This run uses the IHP SG13G2 PDK with a modified .lib file. The gates' delay, capacitance and power values were changed, so the results differ from those of the original IHP SG13G2. The other PDK files (.lef, .gds, wire RC) are unchanged.

`src/rtl/cfg_region_lookup.sv`:
```
// Sequential PMA region classifier: scans the execute, cached or non-idempotent
// base/length rule set one rule per cycle and reports the first matching rule.

package config_pkg;
  localparam int unsigned MaxRules = 16;

  typedef struct packed {
    int unsigned                 NrExecuteRegionRules;
    logic [MaxRules*64-1:0]      ExecuteRegionAddrBase;
    logic [MaxRules*64-1:0]      ExecuteRegionLength;
    int unsigned                 NrCachedRegionRules;
    logic [MaxRules*64-1:0]      CachedRegionAddrBase;
    logic [MaxRules*64-1:0]      CachedRegionLength;
    int unsigned                 NrNonIdempotentRules;
    logic [MaxRules*64-1:0]      NonIdempotentAddrBase;
    logic [MaxRules*64-1:0]      NonIdempotentLength;
  } cva6_cfg_t;
endpackage

package cva6_config_pkg;
  // Rule 0 debug module, rule 1 boot ROM, rule 2 DRAM.
  localparam config_pkg::cva6_cfg_t cva6_cfg = '{
    NrExecuteRegionRules:  3,
    ExecuteRegionAddrBase: {832'h0, 64'h8000_0000, 64'h1_0000, 64'h0},
    ExecuteRegionLength:   {832'h0, 64'h4000_0000, 64'h1_0000, 64'h1000},
    NrCachedRegionRules:   1,
    CachedRegionAddrBase:  {960'h0, 64'h8000_0000},
    CachedRegionLength:    {960'h0, 64'h4000_0000},
    NrNonIdempotentRules:  2,
    NonIdempotentAddrBase: '0,
    NonIdempotentLength:   '0
  };
endpackage

module cfg_region_lookup
  import config_pkg::*;
#(
  parameter cva6_cfg_t CVA6Cfg = cva6_config_pkg::cva6_cfg
) (
  input  logic        clk_i,
  input  logic        rst_i,
  input  logic        req_valid_i,
  output logic        req_ready_o,
  input  logic [63:0] req_addr_i,
  input  logic [1:0]  req_type_i,
  output logic        resp_valid_o,
  input  logic        resp_ready_i,
  output logic        resp_hit_o,
  output logic [3:0]  resp_idx_o,
  output logic [1:0]  resp_type_o
);

  if (CVA6Cfg.NrExecuteRegionRules > MaxRules ||
      CVA6Cfg.NrCachedRegionRules  > MaxRules ||
      CVA6Cfg.NrNonIdempotentRules > MaxRules) begin : g_bad_cfg
    $error("cfg_region_lookup: region rule count exceeds 16");
  end

  // state | meaning
  // IDLE  | ready for a request
  // SCAN  | evaluating rule idx_q of the captured set, one rule per cycle
  // RESP  | response held until resp_ready_i
  typedef enum logic [1:0] {IDLE, SCAN, RESP} state_e;

  state_e      state_q, state_d;
  logic [63:0] addr_q, addr_d;
  logic [1:0]  type_q, type_d;
  logic [3:0]  idx_q, idx_d;
  logic        hit_q, hit_d;
  logic [3:0]  ridx_q, ridx_d;

  logic [63:0] rule_base, rule_len;
  logic [64:0] rule_end;
  logic        rule_match;
  logic [4:0]  n_cur;

  function automatic logic [4:0] rule_cnt(input logic [1:0] t);
    case (t)
      2'b00:   return CVA6Cfg.NrExecuteRegionRules[4:0];
      2'b01:   return CVA6Cfg.NrCachedRegionRules[4:0];
      2'b10:   return CVA6Cfg.NrNonIdempotentRules[4:0];
      default: return 5'd0;
    endcase
  endfunction

  always_comb begin
    rule_base = '0;
    rule_len  = '0;
    case (type_q)
      2'b00: begin
        rule_base = CVA6Cfg.ExecuteRegionAddrBase[{idx_q, 6'b0} +: 64];
        rule_len  = CVA6Cfg.ExecuteRegionLength[{idx_q, 6'b0} +: 64];
      end
      2'b01: begin
        rule_base = CVA6Cfg.CachedRegionAddrBase[{idx_q, 6'b0} +: 64];
        rule_len  = CVA6Cfg.CachedRegionLength[{idx_q, 6'b0} +: 64];
      end
      2'b10: begin
        rule_base = CVA6Cfg.NonIdempotentAddrBase[{idx_q, 6'b0} +: 64];
        rule_len  = CVA6Cfg.NonIdempotentLength[{idx_q, 6'b0} +: 64];
      end
      default: ;
    endcase
    // 65-bit end so a region reaching 2^64 does not wrap to zero.
    rule_end   = {1'b0, rule_base} + {1'b0, rule_len};
    rule_match = (rule_len != 64'd0) && (addr_q >= rule_base) &&
                 ({1'b0, addr_q} < rule_end);
    n_cur      = rule_cnt(type_q);
  end

  always_comb begin
    state_d      = state_q;
    addr_d       = addr_q;
    type_d       = type_q;
    idx_d        = idx_q;
    hit_d        = hit_q;
    ridx_d       = ridx_q;
    req_ready_o  = 1'b0;
    resp_valid_o = 1'b0;
    case (state_q)
      IDLE: begin
        req_ready_o = 1'b1;
        if (req_valid_i) begin
          addr_d  = req_addr_i;
          type_d  = req_type_i;
          idx_d   = 4'd0;
          hit_d   = 1'b0;
          ridx_d  = 4'd0;
          state_d = (rule_cnt(req_type_i) == 5'd0) ? RESP : SCAN;
        end
      end
      SCAN: begin
        if (rule_match) begin
          hit_d   = 1'b1;
          ridx_d  = idx_q;
          state_d = RESP;
        end else if ({1'b0, idx_q} == n_cur - 5'd1) begin
          hit_d   = 1'b0;
          ridx_d  = 4'd0;
          state_d = RESP;
        end else begin
          idx_d = idx_q + 4'd1;
        end
      end
      RESP: begin
        resp_valid_o = 1'b1;
        if (resp_ready_i) state_d = IDLE;
      end
      default: state_d = IDLE;
    endcase
  end

  always_ff @(posedge clk_i) begin
    if (rst_i) begin
      state_q <= IDLE;
      addr_q  <= '0;
      type_q  <= '0;
      idx_q   <= '0;
      hit_q   <= 1'b0;
      ridx_q  <= '0;
    end else begin
      state_q <= state_d;
      addr_q  <= addr_d;
      type_q  <= type_d;
      idx_q   <= idx_d;
      hit_q   <= hit_d;
      ridx_q  <= ridx_d;
    end
  end

  assign resp_hit_o  = hit_q;
  assign resp_idx_o  = ridx_q;
  assign resp_type_o = type_q;

endmodule

```
`config.mk`:
```
export PLATFORM = ihp-sg13g2
export DESIGN_NAME = cfg_region_lookup
export DESIGN_NICKNAME = d
export VERILOG_FILES = /design/src/rtl/cfg_region_lookup.sv
export SDC_FILE = /design/constraint.sdc
export NUM_CORES = 1
export LEC_CHECK = 0
export BUFFER_PORTS_ARGS = -buffer_cell sg13g2_buf_2
export CAP_MARGIN = 15
export CORE_ASPECT_RATIO = 0.5
export CORE_MARGIN = 20
export CORE_UTILIZATION = 40
export CTS_BUF_LIST = sg13g2_buf_8
export CTS_CLUSTER_SIZE = 6
export DETAILED_ROUTE_END_ITERATION = 8
export LIB_FILES = /design/modified/sg13g2_stdcell_typ_1p20V_25C.lib
export PLACE_DENSITY_LB_ADDON = 0.08
export REMOVE_ABC_BUFFERS = 1
export SETUP_SLACK_MARGIN = 0.3
export SYNTH_ARGS = -nofsm -noshare
export SYNTH_HDL_FRONTEND = slang
export SYNTH_SLANG_ARGS = --single-unit
```
`constraint.sdc`:
```
create_clock -name clk_i -period 2.9 [get_ports clk_i]
set_clock_uncertainty 0.2 [all_clocks]
set_input_delay 0.435 -clock clk_i [delete_from_list [all_inputs] [get_ports clk_i]]
set_output_delay 0.435 -clock clk_i [all_outputs]
set_load 0.02 [all_outputs]
```
`ihp-sg13g2_excerpts/config.mk`:
```
# Excerpt of ihp-sg13g2/config.mk
# A value set with ?= is a default, which the design's own settings replace.
export DONT_USE_CELLS += \
sg13g2_lgcp_1 \
sg13g2_sighold \
sg13g2_slgcp_1 \
sg13g2_dfrbp_2
export IO_PLACER_V ?= Metal2
export IO_PLACER_H ?= Metal3
export MIN_ROUTING_LAYER    ?= Metal2
export MAX_ROUTING_LAYER    ?= Metal5
```
`ihp-sg13g2_excerpts/tech.lef`:
```
# Excerpt of ihp-sg13g2/lef/sg13g2_tech.lef
LAYER Metal2
  TYPE ROUTING ;
  DIRECTION VERTICAL ;
  PITCH 0.48 ;
  WIDTH 0.20 ;
END Metal2
LAYER Metal3
  TYPE ROUTING ;
  DIRECTION HORIZONTAL ;
  PITCH 0.42 ;
  WIDTH 0.20 ;
END Metal3
LAYER Metal4
  TYPE ROUTING ;
  DIRECTION VERTICAL ;
  PITCH 0.48 ;
  WIDTH 0.20 ;
END Metal4
LAYER Metal5
  TYPE ROUTING ;
  DIRECTION HORIZONTAL ;
  PITCH 0.42 ;
  WIDTH 0.20 ;
END Metal5
# Excerpt of ihp-sg13g2/lef/sg13g2_stdcell.lef
SITE CoreSite
  CLASS CORE ;
  SIZE 0.48 BY 3.78 ;
END CoreSite
```
`ihp-sg13g2_excerpts/setRC.tcl`:
```
# Excerpt of ihp-sg13g2/setRC.tcl
# kohm/um and pF/um, for estimates until the routed wires are extracted.
set_layer_rc -layer Metal2 -resistance 2.53519E-03 -capacitance 1.69121E-04
set_layer_rc -layer Metal3 -resistance 1.54329E-03 -capacitance 1.82832E-04
set_layer_rc -layer Metal4 -resistance 6.31424E-04 -capacitance 1.66454E-04
set_layer_rc -layer Metal5 -resistance 6.84051E-04 -capacitance 8.57431E-05
set_wire_rc -signal -resistance 2.07259E-03 -capacitance 1.73072E-04
set_wire_rc -clock -resistance 2.48603E-03 -capacitance 1.44812E-04
```
`ihp-sg13g2_excerpts/modified/cells.lib`:
```
/* modified .lib (not the original values) */
/* Excerpt of the modified library that the flow read. It holds, for a selection of cell families,
   the type with the most total area after synthesis (run 1). It also covers part of the worst setup
   path after layout (run 1). Some of that path's arcs have their delay table, with only the index
   points near the path's slews and loads. Of an arc's conditions, only those that set its delay on
   the path are kept. The other tables are samples, cut to their first index points. Everything else
   is left out. */
/* /design/modified/sg13g2_stdcell_typ_1p20V_25C.lib (modified) */
library (sg13g2_stdcell_typ_1p20V_25C) {
  delay_model : table_lookup;
  capacitive_load_unit (1,pf);
  leakage_power_unit : "1pW";
  time_unit : "1ns";
  voltage_unit : "1V";
  nom_voltage : 1.2;
  power_lut_template (POWER_7x7ds1) {
    variable_1 : input_transition_time;
    variable_2 : total_output_net_capacitance;
  }
  lu_table_template (TIMING_DELAY_7x7ds1) {
    variable_1 : input_net_transition;
    variable_2 : total_output_net_capacitance;
  }
  power_lut_template (passive_POWER_7x1ds1) {
    variable_1 : input_transition_time;
  }
  cell (sg13g2_a21oi_1) {
    area : 9.072;
    cell_leakage_power : 64.1071;
    pin (Y) {
      direction : "output";
      function : "!((A1*A2)+B1)";
      max_capacitance : 0.3;
      internal_power () {
        related_pin : "B1";
        rise_power (POWER_7x7ds1) {
          index_1 ("0.0186, 0.0966");
          index_2 ("0.001, 0.0234");
          values ( \
            "0.00114649, 0.00137523", \
            "0.0011161, 0.00124801" \
          );
        }
      }
    }
    pin (A1) {
      direction : "input";
      capacitance : 0.00370712;
    }
    pin (A2) {
      direction : "input";
      capacitance : 0.00375087;
    }
    pin (B1) {
      direction : "input";
      capacitance : 0.0035403;
    }
  }
  cell (sg13g2_a221oi_1) {
    area : 14.5152;
    pin (Y) {
      direction : "output";
      function : "!((A1*A2)+(B1*B2)+C1)";
      max_capacitance : 0.3;
      timing () {
        related_pin : "A1";
        timing_sense : negative_unate;
        timing_type : combinational;
        when : "(A2 * B1 * !B2 * !C1)";
        cell_rise (TIMING_DELAY_7x7ds1) {
          index_1 ("0.0186, 0.0966, 0.174");
          index_2 ("0.001, 0.0234");
          values ( \
            "0.12708, 0.365746", \
            "0.160813, 0.401982", \
            "0.184225, 0.429296" \
          );
        }
      }
    }
    pin (A1) {
      direction : "input";
      capacitance : 0.00364886;
    }
    pin (A2) {
      direction : "input";
      capacitance : 0.00369304;
    }
    pin (B1) {
      direction : "input";
      capacitance : 0.00359717;
    }
    pin (B2) {
      direction : "input";
      capacitance : 0.00371533;
    }
    pin (C1) {
      direction : "input";
      capacitance : 0.00351276;
    }
  }
  cell (sg13g2_and4_1) {
    area : 14.5152;
    cell_leakage_power : 71.3972;
    pin (X) {
      direction : "output";
      function : "(A*B*C*D)";
      max_capacitance : 0.3;
      timing () {
        related_pin : "A";
        timing_sense : positive_unate;
        timing_type : combinational;
        cell_rise (TIMING_DELAY_7x7ds1) {
          index_1 ("0.0186, 0.0966");
          index_2 ("0.001, 0.0234, 0.039");
          values ( \
            "0.133126, 0.23008, 0.283395", \
            "0.168316, 0.266073, 0.319293" \
          );
        }
      }
    }
    pin (A) {
      direction : "input";
      capacitance : 0.00225128;
    }
    pin (B) {
      direction : "input";
      capacitance : 0.002371;
    }
    pin (C) {
      direction : "input";
      capacitance : 0.00236663;
    }
    pin (D) {
      direction : "input";
      capacitance : 0.00237419;
    }
  }
  cell (sg13g2_buf_1) {
    area : 7.2576;
    cell_leakage_power : 81.6346;
    pin (X) {
      direction : "output";
      function : "A";
      max_capacitance : 0.3;
    }
    pin (A) {
      direction : "input";
      capacitance : 0.00203705;
    }
  }
  cell (sg13g2_buf_2) {
    area : 9.072;
    pin (X) {
      direction : "output";
      function : "A";
      max_capacitance : 0.6;
      timing () {
        related_pin : "A";
        timing_sense : positive_unate;
        timing_type : combinational;
        cell_fall (TIMING_DELAY_7x7ds1) {
          index_1 ("0.0186, 0.0966, 0.174, 0.3294, 0.6408, 1.263");
          index_2 ("0.001, 0.0468");
          values ( \
            "0.117212, 0.235331", \
            "0.186871, 0.307486", \
            "0.232669, 0.356941", \
            "0.297281, 0.430689", \
            "0.384708, 0.534824", \
            "0.490291, 0.668826" \
          );
        }
      }
    }
    pin (A) {
      direction : "input";
      capacitance : 0.00235733;
    }
  }
  cell (sg13g2_dfrbpq_1) {
    area : 48.9888;
    cell_leakage_power : 347.151;
    pin (Q) {
      direction : "output";
      function : "IQ";
      max_capacitance : 0.3;
      timing () {
        related_pin : "CLK";
        timing_sense : non_unate;
        timing_type : rising_edge;
        cell_fall (TIMING_DELAY_7x7ds1) {
          index_1 ("0.0186, 0.0966");
          index_2 ("0.001, 0.0234");
          values ( \
            "0.212913, 0.288583", \
            "0.264814, 0.340657" \
          );
        }
      }
    }
    pin (CLK) {
      direction : "input";
      capacitance : 0.00340671;
      internal_power () {
        rise_power (passive_POWER_7x1ds1) {
          index_1 ("0.0186, 0.0966, 0.174");
          values ( \
            "0.0058548, 0.00565007, 0.00566406" \
          );
        }
      }
    }
    pin (D) {
      direction : "input";
      capacitance : 0.00174613;
    }
    pin (RESET_B) {
      direction : "input";
      capacitance : 0.00625659;
    }
    ff (IQ,IQN) {
      clear : "RESET_B'";
      clocked_on : "CLK";
      next_state : "D";
    }
  }
  cell (sg13g2_inv_1) {
    area : 5.4432;
    cell_leakage_power : 26.4613;
    pin (Y) {
      direction : "output";
      function : "!(A)";
      max_capacitance : 0.3;
      timing () {
        related_pin : "A";
        timing_sense : negative_unate;
        timing_type : combinational;
        cell_rise (TIMING_DELAY_7x7ds1) {
          index_1 ("0.0186, 0.0966");
          index_2 ("0.001, 0.0234, 0.039");
          values ( \
            "0.0217986, 0.0899907, 0.135825", \
            "0.0422234, 0.135022, 0.182683" \
          );
        }
      }
    }
    pin (A) {
      direction : "input";
      capacitance : 0.00283878;
    }
  }
  cell (sg13g2_mux2_1) {
    area : 18.144;
    cell_leakage_power : 192.144;
    pin (X) {
      direction : "output";
      function : "(!S*A0)+(S*A1)";
      max_capacitance : 0.3;
      timing () {
        related_pin : "S";
        timing_sense : negative_unate;
        timing_type : combinational;
        when : "(A0 * !A1)";
        cell_rise (TIMING_DELAY_7x7ds1) {
          index_1 ("0.0186, 0.0966, 0.174");
          index_2 ("0.001, 0.0234");
          values ( \
            "0.216101, 0.345583", \
            "0.278374, 0.408051", \
            "0.317102, 0.44673" \
          );
        }
      }
    }
    pin (A0) {
      direction : "input";
      capacitance : 0.00244688;
    }
    pin (A1) {
      direction : "input";
      capacitance : 0.00253846;
    }
    pin (S) {
      direction : "input";
      capacitance : 0.00444427;
    }
  }
  cell (sg13g2_nand2_1) {
    area : 7.2576;
    cell_leakage_power : 33.3107;
    pin (Y) {
      direction : "output";
      function : "!(A*B)";
      max_capacitance : 0.3;
      internal_power () {
        related_pin : "B";
        rise_power (POWER_7x7ds1) {
          index_1 ("0.0186, 0.0966");
          index_2 ("0.001, 0.0234, 0.039");
          values ( \
            "0.000978257, 0.00105225, 0.00103987", \
            "0.000901751, 0.000983979, 0.000986585" \
          );
        }
      }
    }
    pin (A) {
      direction : "input";
      capacitance : 0.00288593;
    }
    pin (B) {
      direction : "input";
      capacitance : 0.00297812;
    }
  }
  cell (sg13g2_nand3_1) {
    area : 9.072;
    pin (Y) {
      direction : "output";
      function : "!(A*B*C)";
      max_capacitance : 0.3;
      timing () {
        related_pin : "C";
        timing_sense : negative_unate;
        timing_type : combinational;
        cell_fall (TIMING_DELAY_7x7ds1) {
          index_1 ("0.0966, 0.174");
          index_2 ("0.001, 0.0234");
          values ( \
            "0.151694, 0.409486", \
            "0.182797, 0.457835" \
          );
        }
      }
    }
    pin (A) {
      direction : "input";
      capacitance : 0.00287977;
    }
    pin (B) {
      direction : "input";
      capacitance : 0.00300949;
    }
    pin (C) {
      direction : "input";
      capacitance : 0.00297917;
    }
  }
  cell (sg13g2_nor4_1) {
    area : 10.8864;
    cell_leakage_power : 40.9023;
    pin (Y) {
      direction : "output";
      function : "!(A+B+C+D)";
      max_capacitance : 0.3;
    }
    pin (A) {
      direction : "input";
      capacitance : 0.00343476;
    }
    pin (B) {
      direction : "input";
      capacitance : 0.00345345;
    }
    pin (C) {
      direction : "input";
      capacitance : 0.00341818;
    }
    pin (D) {
      direction : "input";
      capacitance : 0.00325748;
    }
  }
  cell (sg13g2_nor4_2) {
    area : 21.7728;
    pin (Y) {
      direction : "output";
      function : "!(A+B+C+D)";
      max_capacitance : 0.6;
      timing () {
        related_pin : "A";
        timing_sense : negative_unate;
        timing_type : combinational;
        cell_rise (TIMING_DELAY_7x7ds1) {
          index_1 ("0.0186, 0.0966, 0.174");
          index_2 ("0.001, 0.0468");
          values ( \
            "0.172366, 0.598477", \
            "0.211823, 0.638786", \
            "0.237637, 0.669064" \
          );
        }
      }
    }
    pin (A) {
      direction : "input";
      capacitance : 0.00662271;
    }
    pin (B) {
      direction : "input";
      capacitance : 0.00657473;
    }
    pin (C) {
      direction : "input";
      capacitance : 0.00652287;
    }
    pin (D) {
      direction : "input";
      capacitance : 0.00636407;
    }
  }
  cell (sg13g2_o21ai_1) {
    area : 9.072;
    cell_leakage_power : 51.9224;
    pin (Y) {
      direction : "output";
      function : "!((A1+A2)*B1)";
      max_capacitance : 0.3;
      timing () {
        related_pin : "A1";
        timing_sense : negative_unate;
        timing_type : combinational;
        cell_rise (TIMING_DELAY_7x7ds1) {
          index_1 ("0.0186, 0.0966, 0.174");
          index_2 ("0.001, 0.0234, 0.039");
          values ( \
            "0.116973, 0.391347, 0.579222", \
            "0.16686, 0.448056, 0.636426", \
            "0.199297, 0.496589, 0.685648" \
          );
        }
      }
    }
    pin (A1) {
      direction : "input";
      capacitance : 0.00377614;
    }
    pin (A2) {
      direction : "input";
      capacitance : 0.00374147;
    }
    pin (B1) {
      direction : "input";
      capacitance : 0.00359479;
    }
  }
  cell (sg13g2_or4_1) {
    area : 14.5152;
    cell_leakage_power : 48.4025;
    pin (X) {
      direction : "output";
      function : "(A+B+C+D)";
      max_capacitance : 0.3;
      timing () {
        related_pin : "A";
        timing_sense : positive_unate;
        timing_type : combinational;
        cell_rise (TIMING_DELAY_7x7ds1) {
          index_1 ("0.0186, 0.0966, 0.174");
          index_2 ("0.001, 0.0234, 0.039");
          values ( \
            "0.0776825, 0.15777, 0.208582", \
            "0.127224, 0.207136, 0.257966", \
            "0.161459, 0.24279, 0.293435" \
          );
        }
      }
    }
    pin (A) {
      direction : "input";
      capacitance : 0.00256197;
    }
    pin (B) {
      direction : "input";
      capacitance : 0.00247218;
    }
    pin (C) {
      direction : "input";
      capacitance : 0.00243975;
    }
    pin (D) {
      direction : "input";
      capacitance : 0.00235847;
    }
  }
  cell (sg13g2_tiehi) {
    area : 7.2576;
    cell_leakage_power : 34.259;
    pin (L_HI) {
      direction : "output";
      function : "1";
    }
  }
  cell (sg13g2_xor2_1) {
    area : 14.5152;
    cell_leakage_power : 129.372;
    pin (X) {
      direction : "output";
      function : "(A^B)";
      max_capacitance : 0.3;
      timing () {
        related_pin : "A";
        timing_sense : non_unate;
        timing_type : combinational;
        cell_rise (TIMING_DELAY_7x7ds1) {
          index_1 ("0.0186, 0.0966");
          index_2 ("0.001, 0.0234, 0.039");
          values ( \
            "0.0951364, 0.308881, 0.455273", \
            "0.14149, 0.362503, 0.509372" \
          );
        }
      }
    }
    pin (A) {
      direction : "input";
      capacitance : 0.00637725;
    }
    pin (B) {
      direction : "input";
      capacitance : 0.00570053;
    }
  }
}
```
The following results are with the modified .lib, not the original.
==> Word-level counts from Yosys, hierarchy flattened <==
Index checks and enable logic that the tools add are counted.
{ "word_totals": {"word_cells": 65, "out_inout_bits": 9, "reg_bits": 77, "inputBits": 70} }
{ "classes": {"shift": 5, "eq_ne": 12, "n_reduce_logical": 12, "n_lt_le_gt_ge": 2, "n_addsub": 3, "mux": 25} }
{ "ops": {"columns": ["operator", "count"], "rows": [
  ["indexed part select 1024 x 11 -> 64 bit (first input constant)", 5],
  ["one-hot mux 64 bit (3 select lines)", 2],
  ["adder 64 x 64 -> 65 bit", 1],
  ["< comparator 64 x 65 -> 1 bit", 1],
  ["greater-or-equal comparator 64 bit", 1],
  ["nonzero test 64 bit", 1],
  ["2-to-1 mux 4 bit", 5],
  ["one-hot mux 2 bit (3 select lines)", 3],
  ["one-hot mux 4 bit (2 select lines)", 2],
  ["2-to-1 mux 2 bit", 5],
  ["2-to-1 mux 5 bit", 2],
  ["inequality test 2 bit (second input constant)", 4],
  ["equality test 2 x 1 -> 1 bit (second input constant)", 3],
  ["equality test 2 bit (second input constant)", 3],
  ["zero test 2 bit", 3],
  ["AND reduction 3 bit", 2],
  ["equality test 4 x 5 -> 1 bit", 1],
  ["zero test 5 bit", 1],
  ["2-to-1 mux 1 bit", 5],
  ["subtractor 5 x 1 -> 5 bit (second input constant)", 1],
  ["adder 4 x 1 -> 4 bit (second input constant)", 1],
  ["AND reduction 4 bit", 1],
  ["inequality test 3 bit (second input constant)", 1],
  ["logical AND 1 bit", 2],
  ["3 further kinds", 3]
]} }

==> Longest topological paths before layout <==
Gate-level depths: netlist (run 1).
{ "depth": {"word_depth": 8, "ltp_mapped": 8, "ltp_nobuf": 6} }

==> Worst setup path before layout (run 1) <==
OpenSTA, ideal clock, no wires.
{ "synth_path": {"path_type": "flip-flop to flip-flop", "startpoint": "register type_q[1], in the netlist resp_type_o[1]", "endpoint": "register with a tool-made name", "n_path_buf": 1, "arrival_ps": 2115, "t_required_ps": 2491, "setup_time_ps": 209, "path_slack_ps": 376, "path_stages_with_launch": 8, "synth_period_minus_slack_ps": 2524, "cell_sequence": "dfrbpq_1 nor4_2 nand4_1 nor3_2 nand4_1 buf_4 and2_1 a221oi_1"} }
{ "synth_lines": {"columns": ["element", "line", "source"], "rows": [
  ["start: declaration", "67", "logic [1:0] type_q, type_d;"],
  ["start signal: assignment", "164", "type_q <= type_d;"]
]} }

==> Use of the excerpt's cells after synthesis (run 1) <==
{ "synth_cell_usage": {"columns": ["lib_cell", "count", "total_area_um2"], "rows": [
  ["dfrbpq_1", 68, 3331.2],
  ["nand2_1", 117, 849.1],
  ["a21oi_1", 61, 553.4],
  ["nor4_1", 15, 163.3],
  ["buf_1", 19, 137.9],
  ["nand3_1", 13, 117.9],
  ["nor4_2", 5, 108.9],
  ["o21ai_1", 11, 99.8],
  ["a221oi_1", 3, 43.5],
  ["and4_1", 3, 43.5],
  ["or4_1", 3, 43.5],
  ["mux2_1", 2, 36.3],
  ["buf_2", 3, 27.2],
  ["inv_1", 4, 21.8],
  ["xor2_1", 1, 14.5],
  ["tiehi", 1, 7.3],
  ["other types (16)", 57, 584.1],
  ["all cells", 386, 6183.4]
]} }

==> Slew, load and delay along the final worst setup path (run 1) <==
With extracted wires. A load is pins plus wire; the timer also models wire resistance, so a delay can differ from the table's value at that load.
{ "layout_path_start": {"path_type": "flip-flop to flip-flop", "launch_clock_arrival_ns": 0.4694} }
{ "layout_path_arcs": {"columns": ["lib_cell", "arc", "edges", "input_wire_delay_ns", "input_slew_ns", "fanout", "output_load_pF", "cell_delay_ns", "out_arrival_ns"], "rows": [
  ["dfrbpq_1", "CLK -> Q", "rise -> fall", 0.0000, 0.0645, 2, 0.0103, 0.2747, 0.7441],
  ["nor4_2", "A -> Y", "fall -> rise", 0.0001, 0.0553, 1, 0.0053, 0.2314, 0.9756],
  ["nand3_1", "C -> Y", "rise -> fall", 0.0001, 0.1692, 1, 0.0035, 0.2114, 1.1870],
  ["buf_2", "A -> X", "fall -> fall", 0.0000, 0.1368, 1, 0.0133, 0.2434, 1.4304],
  ["mux2_1", "S -> X", "fall -> rise", 0.0003, 0.0693, 2, 0.0085, 0.3002, 1.7309],
  ["nand4_1", "C -> Y", "rise -> fall", 0.0001, 0.0962, 3, 0.0105, 0.3335, 2.0646],
  ["buf_2", "A -> X", "fall -> fall", 0.0001, 0.3715, 6, 0.0334, 0.4047, 2.4694],
  ["a21o_1", "A2 -> X", "fall -> fall", 0.0006, 0.1391, 3, 0.0186, 0.2326, 2.7025],
  ["a221oi_1", "A1 -> Y", "fall -> rise", 0.0004, 0.0895, 1, 0.0023, 0.1719, 2.8749]
]} }
{ "layout_path_end": {"arrival_ns": 2.8749, "t_required_ns": 2.9610, "path_slack_ns": 0.0862} }

The following results are with the modified .lib, not the original.
==> run summary, run 1 <==
total power draw = 0.001646 W
headroom to the max-slew limit = 84.02%
final worst-path cycle share = 97.03%
Initial DRT Pass Iterations = 4
commonest cells after routing, fill and taps aside = 115 x nand2_1, 78 x buf_2, 68 x tiehi, 63 x dfrbpq_1, 60 x a21oi_1
H-Tree Depth = 4
final critical path time including I/O delays and setup = 2.814 ns
total number of nets in the final design = 649
failing checks = fanout limit
sequential-to-total area share from yosys stat = 53.87%
total of flip-flops plus latches after synthesis = 68
Power per Cell Area = 203.0 nW/um^2
remaining global-route overflow = 0
most heavily used metal layer in global routing = Metal2
max-fanout violation count = 1
pin count of the biggest net entering global routing = 17
share of cells above drive strength 1 = 20.37%
Worst VDD drop = 2.477 mV
total setup violations reported at the end of the flow = 0
clock-pin slew on the worst setup and hold paths = 0.06 ns
Req. time, crit path = 2.96 ns
global-route wire length before repair = 20,270 um
most common library cell in the layout ignoring fill and taps = nand2_1
# port buffers = 66
vertical die dimension = 127.9 um
worst setup timing slack at the placement stage = -0.05540 ns
worst slew pin tran = 0.4008 ns
number of distinct library cell variants in the gate-level netlist after synthesis = 32
Routed WL per cell = 21.15 um
synthesized area divided by synthesized cell count = 16.02 um^2
clock buffer depth = 2
detailed-route vias per instance = 5.168
insertion delay to the later sink of the worst-skew pair = 0.47 ns
Mapped Area = 6183 um^2
top cell type by total area after synthesis = dfrbpq_1
post-detailed-routing wire length = 12,460 um
Maximum Capacitance Violations = 0
overall die area = 27,610 um^2
number of filler cells placed in the layout = 853
vias in the first global route = 3,382
startpoint types = flop
num tapcells = 0
Gate Count Post-Synth = 386
grt Metal2 use = 14.82%
Post-route DRC = 0
share of the synthesized area in the top cell type = 53.87%
Horiz. Die Dim = 215.8 um
Metal4 layer usage reported by global route = 0%
crit path DAT = 2.87 ns
Layout area overhead = 31.10%
final weighted congestion in routability-driven placement = 0.4956
ant diodes = 0
class of the tightest hold or removal check = input pin to flop
clock root buffer = buf_8
crit path setup slack, layout = 0.08616 ns
number of antenna violations at the first check in global routing = 0
number of synthesis warnings = 1
core region area = 14,570 um^2
endpoint kind of the worst setup timing path = flop
grt Metal3 use = 11.41%
antenna viol nets, final = 0
TritonCTS clock tree = done
cts bufs inserted = 17
detailed-route via count = 3,044
P_leak = 260.6 nW
achievable frequency = 355.4 MHz
biggest area contributors in the synthesized netlist = dfrbpq_1 54%, nand2_1 14%, a21oi_1 8.9%
setup repair after global routing missed its margin = yes
total global-route track usage = 6.465%
clock net sink count = 68
result of the run = finished, violations left
pins over their slew limit = 0
Ports = 79
category of the critical setup timing path = flop to flop
total count of hold-check failures in the final report = 0
critical path peak fanout = 6
Initial Util = 42.44%
hold buffers post-CTS = 0
standard-cell row count = 22
hpwl dp = 9970 um
drt first-iter violations = 132
-- metal layers --
| layer | part of all wire, % | routed length, um |
|---|---|---|
| Metal4 | 1.2 | 150 |
| Metal2 | 51 | 6340 |
| Metal5 | 0 | 0 |
| Metal3 | 48 | 5966 |
-- sequential cells by signal (all words and copies together), names as in the netlist, named ones only --
| name | count |
|---|---|
| idx_q | 4 |
| addr_q | 52 |
| resp_idx_o | 4 |
| resp_hit_o | 1 |
| resp_type_o | 2 |
| state_q | 2 |
-- critical path: stages, from the launching register on --
cell      delay (ns)
dfrbpq_1        0.27
nor4_2          0.23
nand3_1         0.21
buf_2           0.24
mux2_1          0.30
nand4_1         0.33
buf_2           0.40
a21o_1          0.23
a221oi_1        0.17
-- worst paths after layout --
path	depth (start not counted)	from	slack, ns	end
worst max-delay path	8	addr_q[29]$_SDFFE_PP0P_	0.09	flop
worst max register to register	8	addr_q[29]$_SDFFE_PP0P_	0.09	flop
worst min register to register	2	addr_q[14]$_SDFFE_PP0P_	0.26	addr_q[14]$_SDFFE_PP0P_
worst min-delay path	3	req_addr_i[36]	0.05	addr_q[36]$_SDFFE_PP0P_
-- logic make-up (layout without fill, tap and decap cells) --
| kind of cell | count (synthesis) | after routing | share of synthesized area (%) |
|---|---|---|---|
| compound gates | 82 | 82 | 12.65 |
| xor+xnor | 1 | 1 | 0.2347 |
| buf+inv | 28 | 164 | 3.639 |
| flops | 68 | 68 | 53.87 |
| mux | 2 | 2 | 0.5869 |
| other cells | 1 | 68 | 0.1174 |
| simple gates | 204 | 204 | 28.90 |
-- synthesized netlist by cell type --
library cell	instances
nand2_1	117
tiehi	1
a21oi_2	1
a21o_1	3
nor4_1	15
nand2b_1	9
buf_2	3
nand3_1	13
inv_1	4
mux2_1	2
and3_2	1
a221oi_1	3
or4_1	3
nor3_2	3
a21oi_1	61
o21ai_1	11
nor2_1	12
a22oi_1	3
or2_1	4
and2_1	3
buf_1	19
and4_1	3
buf_4	1
nor2b_2	1
xor2_1	1
buf_8	1
nor4_2	5
nand4_1	4
dfrbpq_1	68
nor3_1	4
nand3b_1	3
nor2b_1	4
-- what timing repair did --
action                                  in CTS  in global routing
endpoints found under the setup margin      21                 63
setup buffers                                5                  2
pin swaps                                   10                  5
gates resized for setup                      7                 11
-- layout make-up --
| class | instances | area, um^2 | share of cell area [%] |
|---|---|---|---|
| sequential | 68 | 3340 | 41.20 |
| clock inverter | 12 | 65.32 | 0.8057 |
| multi-input combinational | 289 | 2669 | 32.92 |
| inverter | 4 | 21.77 | 0.2686 |
| clock buffer | 17 | 401.0 | 4.946 |
| timing repair buffer | 131 | 1116 | 13.76 |
| tie | 68 | 493.5 | 6.088 |
-- stage by stage --
step / TNS, ns / util (%) / hold WS [ns] / area (um^2) / std cells
after CTS: 0 / 55.34 / 0.02984 / 8063 / 587
after detailed placement: -0.1362 / 51.59 / 0.2371 / 7517 / 553
final: 0 / 55.64 / 0.05367 / 8107 / 589
after global routing: -0.9909 / 55.64 / 0.02660 / 8107 / 589
after global placement: 0 / 51.54 / 0.2305 / 7510 / 552
after floorplan: -12.95 / - / 0.2015 / 6467 / 429
-- power breakdown --
part | total (W) | switching, W | internal, W
combinational | 0.000250 | 0.000165 | 0.0000841
sequential | 0.000747 | 0.0000358 | 0.000711
clock | 0.000649 | 0.000288 | 0.000362
total | 0.00165 | 0.000489 | 0.00116
No activity file was read; power rests on OpenSTA's default activity.
==> run 2, diff against run 1 <==
==> constraint.sdc (replaced) <==
create_clock -name clk_i -period 2.8 [get_ports clk_i]
set_clock_uncertainty 0.2 [all_clocks]
set_input_delay 0.42 -clock clk_i [delete_from_list [all_inputs] [get_ports clk_i]]
set_output_delay 0.42 -clock clk_i [all_outputs]
set_load 0.02 [all_outputs]
The following results are with the modified .lib, not the original.
==> run 2 against run 1 <==
Net effect: the flow finishes with violations (fanout limit, setup timing); sequential cell count is the same; non-clock buffer count grew 14; largest power group unchanged; cell count grew 2.4%; clock power grew 3.4%; setup slack lost 0.16 ns; count of clock-buffer cells in the layout is the same; die area is the same; hold slack lost 0.022 ns; wire length grew 1.3%; first-iteration DRC count grew 21%; sequential share of layout area shrank 0.77 points; largest cell class unchanged.
==> run summary, run 2 (same netlist as run 1, synthesis figures left out) <==
class of the tightest hold or removal check = input pin to flop
post-detailed-routing wire length = 12,620 um
standard-cell row count = 22
antenna viol nets, final = 0
share of cells above drive strength 1 = 20.07%
startpoint types = flop
worst hold stages = 3
critical path peak fanout = 7
commonest cells after routing, fill and taps aside = 116 x nand2_1, 80 x buf_2, 68 x tiehi, 66 x dfrbpq_1, 60 x a21oi_1
total setup violations reported at the end of the flow = 7
total global-route track usage = 6.548%
pins over their slew limit = 0
crit path DAT = 2.98 ns
worst setup timing slack at the placement stage = -0.1045 ns
Req. time, crit path = 2.90 ns
num tapcells = 0
Non-Filler Cell Area, Final = 8248 um^2
Layout area overhead = 33.39%
result of the run = finished, violations left
Post-route DRC = 0
number of antenna violations at the first check in global routing = 0
register containing the most flip-flops in the final layout = addr_q
drt first-iter violations = 160
flip-flop count of the largest register, all copies and words added = 52
H-Tree Depth = 4
clock-pin slew on the worst setup and hold paths = 0.07 ns
clock buffer depth = 2
placed instance count = 568
P_leak = 256.0 nW
delay of the slowest critical-path stage = 0.40 ns
clock root buffer = buf_8
crit path setup slack, layout = -0.07877 ns
failing checks = fanout limit, setup timing
max-fanout violation count = 1
Power per Cell Area = 207.2 nW/um^2
# port buffers = 66
Worst VDD drop = 2.928 mV
Top Family by Delay on Critical Path = simple AND/OR/NAND/NOR gates
pin count of the biggest net entering global routing = 17
clock net sink count = 68
final weighted congestion in routability-driven placement = 0.5004
cells traversed along the worst timing path = nor4_1 -> nand3_1 -> mux2_1 -> nand4_1 -> buf_2 -> buf_1 -> buf_8 -> a21oi_2 -> nor3_2
final worst-path cycle share = 102.8%
Routed WL per cell = 20.92 um
ant diodes = 0
achievable frequency = 347.4 MHz
number of filler cells placed in the layout = 861
headroom to the max-slew limit = 84.76%
detailed-route vias per instance = 5.143
Final Hold Slack = 0.03159 ns
worst slew pin tran = 0.3822 ns
detailed-route via count = 3,101
vias in the first global route = 3,354
most common library cell in the layout ignoring fill and taps = nand2_1
total stage count of the critical path = 9
count of placed standard cells in the final layout, fillers left out = 603
post-detailed-placement cell area = 7637 um^2
insertion delay to the later sink of the worst-skew pair = 0.47 ns
category of the critical setup timing path = flop to flop
core region area = 14,570 um^2
depth of the worst register-to-register path = 9
total count of hold-check failures in the final report = 0
Initial Util = 42.44%
Horiz. Die Dim = 215.8 um
slowest cell on the critical path = mux2_1
global-route wire length before repair = 20,270 um
Maximum Capacitance Violations = 0
overall die area = 27,610 um^2
remaining global-route overflow = 0
final critical path time including I/O delays and setup = 2.879 ns
Initial DRT Pass Iterations = 4
Ports = 79
Buf+Inv Stages, Crit Path = 3
setup repair after global routing missed its margin = yes
TritonCTS clock tree = done
cts bufs inserted = 17
endpoint kind of the worst setup timing path = flop
total number of nets in the final design = 663
vertical die dimension = 127.9 um
hpwl dp = 10,220 um
==> run 2: cell count changes in the layout (fill, tap and decap cells not counted) <==
| cell | previous run | this run |
|---|---|---|
| buf_8 | 18 | 20 |
| nand2_2 | 2 | 1 |
| buf_4 | 1 | 3 |
| nand2_1 | 115 | 116 |
| nor4_1 | 12 | 13 |
| buf_1 | 51 | 58 |
| dfrbpq_1 | 63 | 66 |
| dfrbpq_2 | 5 | 2 |
| nor4_2 | 8 | 7 |
| buf_2 | 78 | 80 |
| dlygate4sd3_1 | 0 | 1 |
==> run 2: layer usage <==
| metal | share of wire, % | GRT usage [%] | routed length (um) | vias to the layer above |
|---|---|---|---|---|
| Metal3 | 46 | 11.24 | 5849 | 38 |
| Metal2 | 52 | 15.38 | 6613 | 1320 |
| Metal5 | 0 | 0 | 0 | - |
| Metal1 | - | - | - | 1743 |
| Metal4 | 1.2 | 0.03304 | 154 | 0 |
==> run 2: worst register-to-register path, stage delays in order, from the launching register on <==
cell      delay [ns]
dfrbpq_1        0.27
nor4_1          0.27
nand3_1         0.36
mux2_1          0.40
nand4_1         0.25
buf_2           0.35
buf_1           0.22
buf_8           0.19
a21oi_2         0.11
nor3_2          0.10
==> run 2: final cells by class <==
| cell class | count | area [um^2] | share of cell area (%) |
|---|---|---|---|
| Sequential cell | 68 | 3335 | 40.43 |
| Multi-Input combinational cell | 289 | 2654 | 32.18 |
| Timing Repair Buffer | 145 | 1277 | 15.49 |
| Tie cell | 68 | 493.5 | 5.983 |
| Clock buffer | 17 | 401.0 | 4.861 |
| Clock inverter | 12 | 65.32 | 0.7919 |
| Inverter | 4 | 21.77 | 0.2640 |
==> run 2: through the flow <==
stage	utilization [%]	setup TNS, ns	total power [W]
finish	56.61	-0.2642	0.001709
global route	56.61	-2.241	0.001811
CTS	56.05	0	0.001723
detailed placement	52.42	-0.3564	0.001043
global placement	52.42	-0.1902	0.001040
floorplan	-	-19.45	0.0009163
==> run 2: report_power, final <==
part           internal [W]  switching, W
Sequential         0.000736     0.0000335
Combinational     0.0000933      0.000175
Clock              0.000375      0.000296
Total               0.00120      0.000504
==> run 2: path summary, 6_finish.rpt <==
path	from	end	slack [ns]
setup / recovery	addr_q[29]$_SDFFE_PP0P_	idx_q[0]$_SDFFE_PP0P_	-0.08
hold / removal	req_addr_i[55]	addr_q[55]$_SDFFE_PP0P_	0.03
setup reg to reg	addr_q[29]$_SDFFE_PP0P_	idx_q[0]$_SDFFE_PP0P_	-0.08
hold reg to reg	addr_q[13]$_SDFFE_PP0P_	addr_q[13]$_SDFFE_PP0P_	0.26
==> run 2: repair_timing <==
action                                 in CTS  in global routing
setup buffers                               3                  2
setup endpoints to repair                  57                 54
hold buffers                                0                  1
resized for setup                           9                 15
endpoints found under the hold margin       0                  1
pin swaps                                   8                  6
==> run 3, diff against run 2 <==
--- a/config.mk
+++ b/config.mk
@@ -15,6 +15,7 @@
 export DETAILED_ROUTE_END_ITERATION = 8
 export LIB_FILES = /design/modified/sg13g2_stdcell_typ_1p20V_25C.lib
 export PLACE_DENSITY_LB_ADDON = 0.08
+export RECOVER_POWER = 50
 export REMOVE_ABC_BUFFERS = 1
 export SETUP_SLACK_MARGIN = 0.3
 export SYNTH_ARGS = -nofsm -noshare
The following results are with the modified .lib, not the original.
==> run 3 against run 2 <==
Net effect: the flow still finishes with violations (fanout limit, setup timing); global-route usage is the same; sequential share of layout area up 0.15 points; first-iteration DRC count is the same; fmax up 0.53%.
==> run summary, run 3 (same netlist as run 1, synthesis figures left out) <==
result of the run = finished, violations left
failing checks = fanout limit, setup timing
post-detailed-routing wire length = 12,650 um
vias in the first global route = 3,354
RR Endpoint = idx_q[0]$_SDFFE_PP0P_
setup repair after global routing missed its margin = yes
total global-route track usage = 6.548%
Metal2 WL = 6565 um
core region area = 14,570 um^2
hold endpoint = addr_q[55]$_SDFFE_PP0P_
Non-Filler Cell Area, Final = 8217 um^2
detailed-route vias per instance = 5.186
total count of hold-check failures in the final report = 0
standard-cell row count = 22
remaining global-route overflow = 0
total setup violations reported at the end of the flow = 6
hold path startpoint = req_addr_i[55]
insertion delay to the later sink of the worst-skew pair = 0.47 ns
num tapcells = 0
Metal4 Routed Length = 240 um
worst slew pin tran = 0.3806 ns
total number of nets in the final design = 663
P_leak = 256.4 nW
clock root buffer = buf_8
post-detailed-placement cell area = 7637 um^2
placed instance count = 568
final worst-path cycle share = 102.3%
clock buffer depth = 2
# port buffers = 66
delay of the slowest critical-path stage = 0.40 ns
global-route wire length before repair = 20,270 um
share of cells above drive strength 1 = 18.08%
Metal3 routed wirelength = 5834 um
worst hold stages = 3
pins over their slew limit = 0
count of placed standard cells in the final layout, fillers left out = 603
drt first-iter violations = 160
H-Tree Depth = 4
Worst VDD drop = 2.928 mV
Post-route DRC = 0
vertical die dimension = 127.9 um
ant diodes = 0
flip-flop count of the largest register, all copies and words added = 52
Maximum Capacitance Violations = 0
max-fanout violation count = 1
category of the critical setup timing path = flop to flop
final weighted congestion in routability-driven placement = 0.5004
Post-Route Utilization = 56.40%
number of antenna violations at the first check in global routing = 0
crit path setup slack, layout = -0.06355 ns
TritonCTS clock tree = done
register containing the most flip-flops in the final layout = addr_q
overall die area = 27,610 um^2
Req. time, crit path = 2.90 ns
commonest cells after routing, fill and taps aside = 117 x nand2_1, 71 x buf_2, 68 x tiehi, 68 x buf_1, 66 x dfrbpq_1
endpoint kind of the worst setup timing path = flop
achievable frequency = 349.2 MHz
pin count of the biggest net entering global routing = 17
cells traversed along the worst timing path = nor4_1 -> nand3_1 -> mux2_1 -> nand4_1 -> buf_2 -> buf_1 -> buf_8 -> a21oi_2 -> nor3_2
startpoint types = flop
Layout area overhead = 32.89%
cts bufs inserted = 17
headroom to the max-slew limit = 84.82%
clock-pin slew on the worst setup and hold paths = 0.07 ns
most common library cell in the layout ignoring fill and taps = nand2_1
detailed-route via count = 3,127
crit path DAT = 2.96 ns
antenna viol nets, final = 0
hpwl dp = 10,220 um
Ports = 79
Horiz. Die Dim = 215.8 um
total power draw = 0.001704 W
final critical path time including I/O delays and setup = 2.864 ns
Initial DRT Pass Iterations = 4
class of the tightest hold or removal check = input pin to flop
slowest cell on the critical path = mux2_1
Initial Util = 42.44%
launch instance of the worst register-to-register path = addr_q[29]$_SDFFE_PP0P_
Buf+Inv Stages, Crit Path = 3
Register-to-Register Setup Slack = -0.06 ns
Power per Cell Area = 207.4 nW/um^2
depth of the worst register-to-register path = 9
critical path peak fanout = 7
clock net sink count = 68
Top Family by Delay on Critical Path = simple AND/OR/NAND/NOR gates
Routed WL per cell = 20.98 um
## run 3: layer usage
metal	share of wire (%)	GRT usage [%]
Metal2	52	15.38
Metal3	46	11.24
Metal4	1.9	0.03304
Metal5	0.055	0
## run 3: through the flow
stage	setup WS (ns)	hold WS (ns)	setup TNS, ns
final	-0.06355	0.03065	-0.1830
after global routing	-0.2240	0.006627	-2.607
after CTS	0.001738	0.01177	0
after detailed placement	-0.1045	0.2360	-0.3564
after global placement	-0.07022	0.2326	-0.1902
after floorplan	-0.9061	0.2015	-19.45
## run 3: worst max-delay path by stage
stage	startpoint	end	slack (ns)	cells after the start
global route	addr_q[25]$_SDFFE_PP0P_	flop	-0.22	9
floorplan	state_q[0]$_SDFFE_PP0P_	idx_q[2]$_SDFFE_PP0P_	-0.91	5
global placement	addr_q[29]$_SDFFE_PP0P_	flop	-0.07	8
detailed placement	addr_q[25]$_SDFFE_PP0P_	flop	-0.10	8
CTS	addr_q[25]$_SDFFE_PP0P_	idx_q[1]$_SDFFE_PP0P_	0.002	8
finish	addr_q[29]$_SDFFE_PP0P_	idx_q[0]$_SDFFE_PP0P_	-0.06	9
## run 3: cell type report
class	instances	area, um^2
fillers	864	6352
repair buffers	145	1254
clock buffers	17	401.0
tie cells	68	493.5
flip-flops and latches	68	3335
clock inverters	12	65.32
inverters	4	21.77
multi-input cells	289	2647
## run 3: worst reg2reg max path, stage by stage (launching register included)
cell and delay [ns]:
dfrbpq_1 0.27, nor4_1 0.27, nand3_1 0.36, mux2_1 0.40
nand4_1 0.24, buf_2 0.34, buf_1 0.22, buf_8 0.19
a21oi_2 0.11, nor3_2 0.10
## run 3: what timing repair did
item | CTS | global route
gates cloned | 0 | 0
endpoints found under the setup margin | 57 | 54
pin swaps | 8 | 6
resized for setup | 9 | 15
setup buffers | 3 | 2
hold buffers | 0 | 1
hold endpoints to repair | 0 | 1
## run 3: report_power, final
| group | total, W | internal (W) | switching [W] |
|---|---|---|---|
| combinational | 0.000265 | 0.0000909 | 0.000174 |
| clock | 0.000670 | 0.000375 | 0.000295 |
| sequential | 0.000769 | 0.000736 | 0.0000333 |
